### src/rtl/iter_engine_rr_sched.sv
// Round-robin owner arbitration for one shared iteration engine: grants a single
// requester, holds the engine enabled until done or watchdog abort, then rotates.
module iter_engine_rr_sched #(
  parameter int unsigned NUM_REQ        = 4,
  parameter int unsigned IDX_W          = 2,
  parameter int unsigned TIMEOUT_CYCLES = 4096,
  parameter int unsigned TMO_W          = 13
) (
  input  logic               clock,
  input  logic               reset,
  input  logic [NUM_REQ-1:0] in_req,
  input  logic               in_allItersDoneFlag,
  output logic               op_enableEntireModule,
  output logic [NUM_REQ-1:0] op_grant,
  output logic [IDX_W-1:0]   op_grantIdx,
  output logic               op_busy,
  output logic [NUM_REQ-1:0] op_doneToReq,
  output logic               op_timeoutErr
);

  localparam logic [IDX_W-1:0] PTR_RST  = IDX_W'(NUM_REQ - 1);
  localparam logic             TMO_EN   = (TIMEOUT_CYCLES != 0);
  localparam logic [TMO_W-1:0] TMO_LAST = TMO_W'((TIMEOUT_CYCLES == 0) ? 0 : TIMEOUT_CYCLES - 1);

  typedef enum logic [1:0] {
    ST_IDLE = 2'd0,
    ST_RUN  = 2'd1,
    ST_GAP  = 2'd2
  } state_t;

  state_t             r_state;
  logic [IDX_W-1:0]   r_ptr;
  logic [TMO_W-1:0]   r_wdog;
  logic [NUM_REQ-1:0] r_grant;
  logic [IDX_W-1:0]   r_idx;
  logic               r_busy;
  logic               r_en;
  logic [NUM_REQ-1:0] r_done;
  logic               r_tmo;

  state_t             w_state_nxt;
  logic [IDX_W-1:0]   w_ptr_nxt;
  logic [TMO_W-1:0]   w_wdog_nxt;
  logic [NUM_REQ-1:0] w_grant_nxt;
  logic [IDX_W-1:0]   w_idx_nxt;
  logic               w_busy_nxt;
  logic               w_en_nxt;
  logic [NUM_REQ-1:0] w_done_nxt;
  logic               w_tmo_nxt;

  logic               w_any;
  logic [IDX_W-1:0]   w_win;

  // Winner search: walk downward so the lowest offset from ptr+1 is the last write.
  always_comb begin
    int unsigned      cand;
    logic [IDX_W-1:0] ci;
    w_any = |in_req;
    w_win = '0;
    cand  = 0;
    ci    = '0;
    for (int i = int'(NUM_REQ); i >= 1; i--) begin
      cand = 32'(r_ptr) + 32'(i);
      if (cand >= NUM_REQ) cand = cand - NUM_REQ;
      ci = IDX_W'(cand);
      if (in_req[ci]) w_win = ci;
    end
  end

  always_comb begin
    w_state_nxt = r_state;
    w_ptr_nxt   = r_ptr;
    w_wdog_nxt  = r_wdog;
    w_grant_nxt = r_grant;
    w_idx_nxt   = r_idx;
    w_busy_nxt  = r_busy;
    w_en_nxt    = r_en;
    w_done_nxt  = '0;
    w_tmo_nxt   = 1'b0;
    case (r_state)
      ST_IDLE: begin
        if (w_any) begin
          w_grant_nxt = NUM_REQ'(1) << w_win;
          w_idx_nxt   = w_win;
          w_busy_nxt  = 1'b1;
          w_en_nxt    = 1'b1;
          w_wdog_nxt  = '0;
          w_state_nxt = ST_RUN;
        end
      end
      ST_RUN: begin
        if (r_wdog != '1) w_wdog_nxt = r_wdog + TMO_W'(1);
        // Completion outranks a coincident watchdog expiry.
        if (in_allItersDoneFlag) begin
          w_grant_nxt = '0;
          w_busy_nxt  = 1'b0;
          w_en_nxt    = 1'b0;
          w_done_nxt  = r_grant;
          w_ptr_nxt   = r_idx;
          w_state_nxt = ST_GAP;
        end else if (TMO_EN && (r_wdog == TMO_LAST)) begin
          w_grant_nxt = '0;
          w_busy_nxt  = 1'b0;
          w_en_nxt    = 1'b0;
          w_tmo_nxt   = 1'b1;
          w_ptr_nxt   = r_idx;
          w_state_nxt = ST_GAP;
        end
      end
      ST_GAP: begin
        w_state_nxt = ST_IDLE;
      end
      default: begin
        w_grant_nxt = '0;
        w_busy_nxt  = 1'b0;
        w_en_nxt    = 1'b0;
        w_state_nxt = ST_IDLE;
      end
    endcase
  end

  always_ff @(posedge clock) begin
    if (reset) begin
      r_state <= ST_IDLE;
      r_ptr   <= PTR_RST;
      r_wdog  <= '0;
      r_grant <= '0;
      r_idx   <= '0;
      r_busy  <= 1'b0;
      r_en    <= 1'b0;
      r_done  <= '0;
      r_tmo   <= 1'b0;
    end else begin
      r_state <= w_state_nxt;
      r_ptr   <= w_ptr_nxt;
      r_wdog  <= w_wdog_nxt;
      r_grant <= w_grant_nxt;
      r_idx   <= w_idx_nxt;
      r_busy  <= w_busy_nxt;
      r_en    <= w_en_nxt;
      r_done  <= w_done_nxt;
      r_tmo   <= w_tmo_nxt;
    end
  end

  assign op_enableEntireModule = r_en;
  assign op_grant              = r_grant;
  assign op_grantIdx           = r_idx;
  assign op_busy               = r_busy;
  assign op_doneToReq          = r_done;
  assign op_timeoutErr         = r_tmo;

endmodule

### config.mk
export PLATFORM = asap7
export DESIGN_NAME = iter_engine_rr_sched
export DESIGN_NICKNAME = d
export VERILOG_FILES = /design/src/rtl/iter_engine_rr_sched.sv
export SDC_FILE = /design/constraint.sdc
export NUM_CORES = 1
export LEC_CHECK = 0
export BUFFER_PORTS_ARGS = -buffer_cell BUFx3_ASAP7_75t_R
export CORE_ASPECT_RATIO = 1.1
export CORE_MARGIN = 1
export CORE_UTILIZATION = 30
export CORNER = BC
export CTS_CLUSTER_SIZE = 20
export DETAILED_ROUTE_END_ITERATION = 10
export GPL_TIMING_DRIVEN = 0
export PLACE_DENSITY = 0.6
export SYNTH_ARGS = -nofsm -noshare
export SYNTH_HDL_FRONTEND = slang
export SYNTH_SLANG_ARGS = --single-unit
### constraint.sdc
# times in ps, capacitances in fF
create_clock -name clock -period 230 [get_ports clock]
set_clock_uncertainty 10 [all_clocks]
set_input_delay 23 -clock clock [delete_from_list [all_inputs] [get_ports clock]]
set_output_delay 23 -clock clock [all_outputs]
set_load 5 [all_outputs]
**Word-level counts from Yosys, hierarchy flattened**

Cells that the tools add are included.

- Logic and storage cells: 81
- Input port bits: 7
- Register bits: 29
- Output and inout port bits: 13

- Shifts and indexed selects: 1
- $add $sub $neg: 9
- Reductions and logical operators: 11
- Muxes and demuxes: 34
- Bitwise operators: 3
- Equal/unequal tests: 7
- $lt $le $gt $ge: 8

Operators with widths:

| kind | number |
|---|---|
| 13-bit two-way mux | 2 |
| 2-bit two-way mux | 13 |
| 13-bit one-hot mux with 2 select lines | 1 |
| 13-bit by 1-bit adder with 13-bit output, second input constant | 1 |
| 13-bit by 12-bit == test with 1-bit output, second input constant | 1 |
| 13-bit inequality test, second input constant | 1 |
| 2-bit by 3-bit less-than comparator with 1-bit output, second input constant | 4 |
| 4-bit two-way mux | 3 |
| 4-bit one-hot mux with 3 select lines | 1 |
| 3-bit greater-or-equal comparator, second input constant | 3 |
| 1-bit binary-select mux with 2-bit select | 4 |
| 1-bit two-way mux | 8 |
| 2-bit by 1-bit subtractor with 2-bit output, second input constant | 4 |
| 2-bit by 2-bit adder with 3-bit output, second input constant | 2 |
| 2-bit AND reduction | 3 |
| 3-bit AND reduction | 2 |
| 3-bit OR reduction | 2 |
| 2-bit by 3-bit adder with 4-bit output, second input constant | 1 |
| 4-bit by 3-bit greater-or-equal comparator with 1-bit output, second input constant | 1 |
| 2-bit inequality test, second input constant | 2 |
| 2-bit one-hot mux with 2 select lines | 1 |
| 2-bit nonzero test | 2 |
| 4-bit OR reduction | 1 |
| 1-bit by 2-bit left shift with 4-bit output, first input constant | 1 |
| other kinds (7) | 9 |

**Longest topological paths before layout**

Gate-level depths: netlist of run 1.

- Depth in word-level cells: 12
- Mapped depth: 7
- Gate-level depth less buffers: 5

**Worst setup path before layout of run 1**

OpenSTA, ideal clock, no wires.

- Path type: reg-to-reg
- Start: register r_wdog[0]
- End: register r_grant[0] (netlist: op_grant[0])
- Setup slack: 10.6 ps
- Setup time: 14.4 ps
- Period minus slack after synthesis: 219.4 ps
- Data required time: 205.6 ps
- Arrival time: 195.0 ps
- Cell stages (with the launch flop): 7
- Path buffers: 1
- Path through: DFFHQNx1 -> OR3x1 -> BUFx3 -> OR4x2 -> AO32x2 -> OR4x1 -> AOI21x1

- Word-level cells in the longest chain between the ends: 3

Ends and longest elaborated chain:

| element | RTL line | RTL |
|---|---|---|
| start: declaration | 33 | `logic [TMO_W-1:0] r_wdog;` |
| start signal: assignment | 136 | `r_wdog <= w_wdog_nxt;` |
| 13-bit by 12-bit == test with 1-bit output | 101 | `end else if (TMO_EN && (r_wdog == TMO_LAST)) begin` |
| 3-bit inequality test (no source line) | n/a |  |
| 3-bit AND reduction (no source line) | n/a |  |
| end signal: assignment | 137 | `r_grant <= w_grant_nxt;` |
| end: declaration | 34 | `logic [NUM_REQ-1:0] r_grant;` |

No other way between the ends.
A chain may end at the register's enable or synchronous reset.

**Final worst setup path of run 1**

- Start: register r_wdog[8]
- End: register r_grant[0] (netlist: op_grant[0])

Same word-level chain as after synthesis.

==> results.json, run 1 <==
{
  "cts_made_buffers": 5,
  "multiInputGateArea_um2": 10.45,
  "max_stage_delay_ps": 46,
  "synth_seq_cells": 29,
  "worst_setup_path_end_kind": "flop",
  "setup_viol": 0,
  "layout.nets": 203,
  "die_area_um2": 104.8,
  "worst-path-stages": 5,
  "hold_viol_final": 0,
  "synth_cell_types": 25,
  "drtIter0Drc": 35,
  "synthesis.nets": 168,
  "crit_fanout": 6,
  "drtAntennaViolNets": 0,
  "die_h_um": 10.64,
  "remaining_drc_errors": 0,
  "cp-startpoint": "r_wdog[8]",
  "core_area_um2": 65.09,
  "start_util_pct": 31.25,
  "syn_area_per_cell_um2": 0.1263,
  "critPathKind": "flop to flop",
  "path_cells": "OR5x1 > OR4x2 > AO32x2 > OR4x1 > AOI21x1",
  "worstPathArrival_ps": 243,
  "routedWlPerCell_um": 1.421,
  "crit_slowest_cell": "DFFHQNx1",
  "crit_family": "simple AND/OR/NAND/NOR gates",
  "fill_cells": 370,
  "p_leak_nw": 15.60,
  "netlist_instances": 161,
  "report.final.slew_viol_count": 0,
  "yosys_warnings": 1,
  "synthesis.area_um2": 20.34,
  "rrSetupSlack_ps": 4,
  "firstDrtPassIters": 2,
  "grt_pass1_vias": 1413,
  "seq_area_um2": 8.500,
  "period_needed_ps": 225.7,
  "rsz0062_at_grt": "false",
  "ys_seq_area_share_pct": 41.58,
  "fin_tns_setup_ps": 0,
  "outcome": "completed",
  "crit_buf_inv": 0,
  "stdcell_count": 259,
  "root_buffer": "BUFx2",
  "pin_count": 20,
  "utilization_pct": 38.96,
  "dr_total_vias": 1517,
  "fin_hold_ws_ps": 6.819,
  "dp.cells": 242,
  "p_per_area_nw_per_um2": 16620,
  "hpwl_um": 260,
  "cts_tree": "done",
  "grt_max_degree": 11,
  "port_buffers": 19,
  "syn_to_final_growth_pct": 24.66,
  "clock.fmax_mhz": 4431,
  "reg2regPathDepth": 5,
  "irDropWorstVdd_uv": 2422,
  "cp.required_ps": 247,
  "crit_path_start_kind": "flop",
  "path_clk_slew_ps": 23,
  "clock_path_buffers": 2,
  "grt_pass1_wl_um": 598,
  "r2r_start": "r_wdog[8]",
  "worst_pin_slew_ps": 58.45,
  "max-cap-violations": 0,
  "htreeDepth": 2,
  "worst_skew_pair.late_latency_ps": 38,
  "overflow": 0,
  "endpoint": "op_grant[0]",
  "min_period_over_period_pct": 98.13,
  "max_slew_margin_pct": 81.73,
  "rr_endpoint": "op_grant[0]",
  "die_w_um": 9.850,
  "min_path_type": "primary input to flop",
  "cts_sinks": 29,
  "diodes": 0,
  "viasPerCell": 5.857,
  "place_congestion": 0.5184,
  "fp-row-count": 31,
  "wirelength_um": 368,
  "layout-drive-gt1-share_pct": 37.56,
  "grt_use_total_pct": 4.366
}
==> worst reg2reg max path, stage delays in order (launching register included) <==
cell      delay [ps]
DFFHQNx1          46
OR5x1             42
OR4x2             41
AO32x2            37
OR4x1             31
AOI21x1            9
==> area by class of cell <==
class / instances / share of cell area, %
Multi-Input combinational cell: 103 / 41.23
Sequential cell: 29 / 33.53
Timing Repair Buffer: 28 / 9.546
Tap cell: 62 / 7.131
Inverter: 24 / 4.140
Clock buffer: 6 / 2.358
Buffer: 5 / 1.495
Clock inverter: 2 / 0.5750
==> per-layer routing <==
layer  routed length [µm]  global-route usage, %
M2                    160                  9.879
M3                    177                  8.441
M4                     23                  1.726
M5                      7                  1.186
M6                      0                      0
M7                      0                      0
==> placed cells by master, fill, tap and decap left out, types with 2 or more instances in the layout <==
cell type,netlist,final
OA21x2,4,4
OAI21x1,11,11
INVx1,24,24
INVx3,0,2
BUFx3,1,27
DFFHQNx2,0,3
AOI21x1,5,5
OR3x1,13,13
NAND2x1,6,6
AND2x2,11,11
NOR2x1,11,11
BUFx2,4,11
AO21x1,5,5
OR4x1,7,7
OR5x1,3,3
AND3x1,6,6
OA211x2,8,8
DFFHQNx1,29,26
OR2x2,3,3
AO32x1,3,3
==> cells in the mapped netlist <==
library cell	count	share of area, %
OR3x4	1	0.65
AOI21x1	5	2.9
AO32x1	3	1.7
AO221x1	1	0.72
OR4x2	1	0.57
XOR2x2	1	0.79
OAI21x1	11	6.3
OR5x1	3	1.7
OA211x2	8	4.6
AO21x1	5	2.2
BUFx3	1	0.43
OR2x2	3	1.3
NAND2x1	6	2.6
OR3x1	13	5.6
DFFHQNx1	29	42
NOR2x1	11	4.7
OA21x2	4	2.0
INVx1	24	5.2
AOI221x1	1	1.0
OR4x1	7	3.5
BUFx2	4	1.4
AO32x2	1	0.65
AND2x2	11	4.7
AND3x1	6	2.6
AO22x1	1	0.65
==> power breakdown <==
| part | total [mW] | internal, mW | switching, mW |
|---|---|---|---|
| Clock | 0.137 | 0.0631 | 0.0735 |
| Combinational | 0.0804 | 0.0348 | 0.0457 |
| Sequential | 0.204 | 0.199 | 0.00522 |
| Total | 0.421 | 0.297 | 0.124 |
==> sequential cells by signal (all words and copies together) (netlist names) <==
signal and cells:
r_wdog 13, op_grantIdx 2, op_enableEntireModule 1, op_doneToReq 4, op_timeoutErr 1, r_ptr 2
op_grant 4, r_state 2
==> stage by stage <==
step / setup slack [ps] / instance area [µm²] / power, mW
2_1_floorplan: 10.60 / 20.34 / 0.2730
3_5_place_dp: 0.7038 / 23.81 / 0.2909
5_1_grt: 0.6780 / 25.35 / 0.4340
6_report: 4.304 / 25.35 / 0.4213
3_3_place_gp: 0.8392 / 23.81 / 0.2908
4_1_cts: 0.9362 / 24.80 / 0.4239
==> logic make-up (layout without fill, tap and decap cells) <==
logic type	count (synthesis)	after routing	synth area share, %
XOR/XNOR	1	1	0.7885
buffers and inverters	29	65	7.025
flip-flops	29	29	41.58
AND/OR/NAND/NOR	62	62	27.96
AO/OA/AOI/OAI	40	40	22.65
==> worst min path at each step <==
stage | start | endpoint | slack (ps) | depth (start not counted)
2_1_floorplan | in_allItersDoneFlag | op_timeoutErr | 17 | 2
3_3_place_gp | op_grant[2] | op_doneToReq[2] | 26 | 1
3_5_place_dp | op_grant[1] | op_doneToReq[1] | 27 | 1
4_1_cts | reset | op_grant[0] | 6 | 3
5_1_grt | reset | r_ptr[0] | 6 | 3
6_report | reset | op_grant[0] | 7 | 3
==> repair_timing <==
action,in CTS,in global routing
hold buffers,2,0
setup buffers,1,6
pin swaps,0,1
hold endpoints to repair,1,0
setup endpoints to repair,1,1
resized for setup,1,2
(Power assumes the default switching activity.)
==> run 2: changes to the inputs <==
==> config.mk (replaced) <==
export PLATFORM = asap7
export DESIGN_NAME = iter_engine_rr_sched
export DESIGN_NICKNAME = d
export VERILOG_FILES = /design/src/rtl/iter_engine_rr_sched.sv
export SDC_FILE = /design/constraint.sdc
export NUM_CORES = 1
export LEC_CHECK = 0
export CORE_MARGIN = 1
export CORE_UTILIZATION = 30
export CORNER = BC
export CTS_CLUSTER_SIZE = 20
export DETAILED_ROUTE_END_ITERATION = 10
export DONT_BUFFER_PORTS = 1
export GPL_TIMING_DRIVEN = 0
export PLACE_DENSITY = 0.57
export SYNTH_ARGS = -nofsm -noshare
export SYNTH_HDL_FRONTEND = slang
export SYNTH_SLANG_ARGS = --single-unit
==> results.json, run 2 (synthesized netlist as in run 1, its figures left out) <==
{
  "cp.required_ps": 249,
  "layout.nets": 182,
  "path_cells": "OR3x1 > BUFx3 > OR4x1 > OAI21x1 > OR3x1 > AND3x1",
  "path_clk_slew_ps": 22,
  "final_cell_mix": "27 x DFFHQNx1, 24 x INVx1, 13 x OR3x1, 13 x BUFx2",
  "critPathKind": "flop to flop",
  "drtAntennaViolNets": 0,
  "internal_power_mw": 0.3057,
  "diodes": 0,
  "min_path_type": "primary input to flop",
  "crit_slowest_cell": "DFFHQNx2",
  "fp-row-count": 30,
  "max_slew_margin_pct": 81.80,
  "htreeDepth": 2,
  "pin_count": 20,
  "clock.fmax_mhz": 4485,
  "clock_path_buffers": 2,
  "outcome": "completed",
  "firstDrtPassIters": 4,
  "irDropWorstVdd_uv": 2850,
  "crit_path_start_kind": "flop",
  "start_util_pct": 30.79,
  "largest-register": "r_wdog",
  "report.final.slew_viol_count": 0,
  "worst_slack_ps": 7.020,
  "placed_area_um2": 22.09,
  "die_w_um": 10.23,
  "p_leak_nw": 13.52,
  "worst_setup_path_end_kind": "flop",
  "dr_total_vias": 1394,
  "p_sw_mw": 0.1160,
  "cts_made_buffers": 5,
  "fin_tns_setup_ps": 0,
  "final_common_cell": "DFFHQNx1",
  "syn_to_final_growth_pct": 15.56,
  "swShare_pct": 27.50,
  "clkPwrFrac_pct": 34.9,
  "design_area_um2": 23.50,
  "viasPerCell": 5.907,
  "wirelength_um": 351,
  "hold_viol_final": 0,
  "wl_m2_um": 137,
  "max-cap-violations": 0,
  "crit_family": "simple AND/OR/NAND/NOR gates",
  "cp_common_cell": "OR3x1",
  "power_mw": 0.4217,
  "layout-drive-gt1-share_pct": 29.55,
  "wl_m3_um": 168,
  "overflow": 0,
  "p_per_area_nw_per_um2": 17940,
  "wl_m4_um": 28,
  "seqPwrFrac_pct": 48.6,
  "routedWlPerCell_um": 1.487,
  "core_area_um2": 66.05,
  "rsz0062_at_grt": "false",
  "grt_max_degree": 11,
  "grt_pass1_wl_um": 590,
  "port_buffers": 0,
  "grt_pass1_vias": 1337,
  "power_frac_comb_pct": 16.5,
  "worstPathArrival_ps": 242,
  "remaining_drc_errors": 0,
  "drtIter0Drc": 31,
  "worst_pin_slew_ps": 58.23,
  "root_buffer": "BUFx2",
  "crit_fanout": 10,
  "max_stage_delay_ps": 51,
  "largest_reg_flops": 13,
  "crit_buf_inv": 1,
  "cts_sinks": 29,
  "place_congestion": 0.5169,
  "utilization_pct": 35.59,
  "die_h_um": 10.23,
  "worst_skew_pair.late_latency_ps": 37,
  "die_area_um2": 104.7,
  "min_period_over_period_pct": 96.95,
  "cts_tree": "done",
  "setup_viol": 0,
  "hpwl_um": 261.5,
  "period_needed_ps": 223.0,
  "dpl_worst_slack_ps": 0.4544,
  "grt_use_total_pct": 4.569
}
[run 2: cell count changes in the layout (fill, tap and decap cells not counted), sizes merged]
| cell | previous run | this run |
|---|---|---|
| BUF | 39 | 20 |
| INV | 26 | 24 |
[run 2: final timing paths]
| path | start | endpoint | cells past startpoint | slack (ps) |
|---|---|---|---|---|
| max reg2reg | r_wdog[0] | r_wdog[3] | 6 | 7 |
| max | r_wdog[0] | r_wdog[3] | 6 | 7 |
| min reg2reg | op_grant[1] | op_doneToReq[1] | 1 | 24 |
| min | in_allItersDoneFlag | op_doneToReq[1] | 3 | 2 |
[run 2: through the flow]
step	instances	hold slack, ps
floorplan	161	16.66
global placement	221	17.25
detailed placement	221	17.19
CTS	234	2.440
global route	236	2.886
finish	236	1.960
[run 2: timing repair]
item,CTS,global route
hold buffers,4,0
pin swaps,0,5
setup endpoints to repair,1,2
gates resized for setup,1,1
hold endpoints to repair,13,0
setup buffers,1,2
[run 2: cell type report]
class / count / area, µm²
Timing Repair Buffer: 7 / 0.5540
Sequential cell: 29 / 8.486
Clock buffer: 8 / 0.8311
Tap cell: 60 / 1.750
Fill cell: 317 / 42.54
Buffer: 5 / 0.3791
Inverter: 24 / 1.050
Multi-Input combinational cell: 103 / 10.45
[run 2: tightest hold or removal path: stages]
cell    delay [ps]
INVx1           10
OR3x1           20
NOR2x1           8
[run 2: power groups by stage]
stage | clock (mW) | sequential [mW] | combinational [mW]
floorplan | 0 | 0.212 | 0.0611
global placement | 0 | 0.212 | 0.0669
detailed placement | 0 | 0.213 | 0.0670
CTS | 0.149 | 0.205 | 0.0683
global route | 0.155 | 0.205 | 0.0731
finish | 0.147 | 0.205 | 0.0696
[run 2: per-layer routing]
metal  vias up  GRT usage [%]  part of all wire [%]
M1         587              -                     -
M3          48          8.965                    48
M4          24          2.163                   8.0
M7           -              0                     0
M2         733          9.104                    39
M6           0              0                     0
M5           2          2.127                   4.6
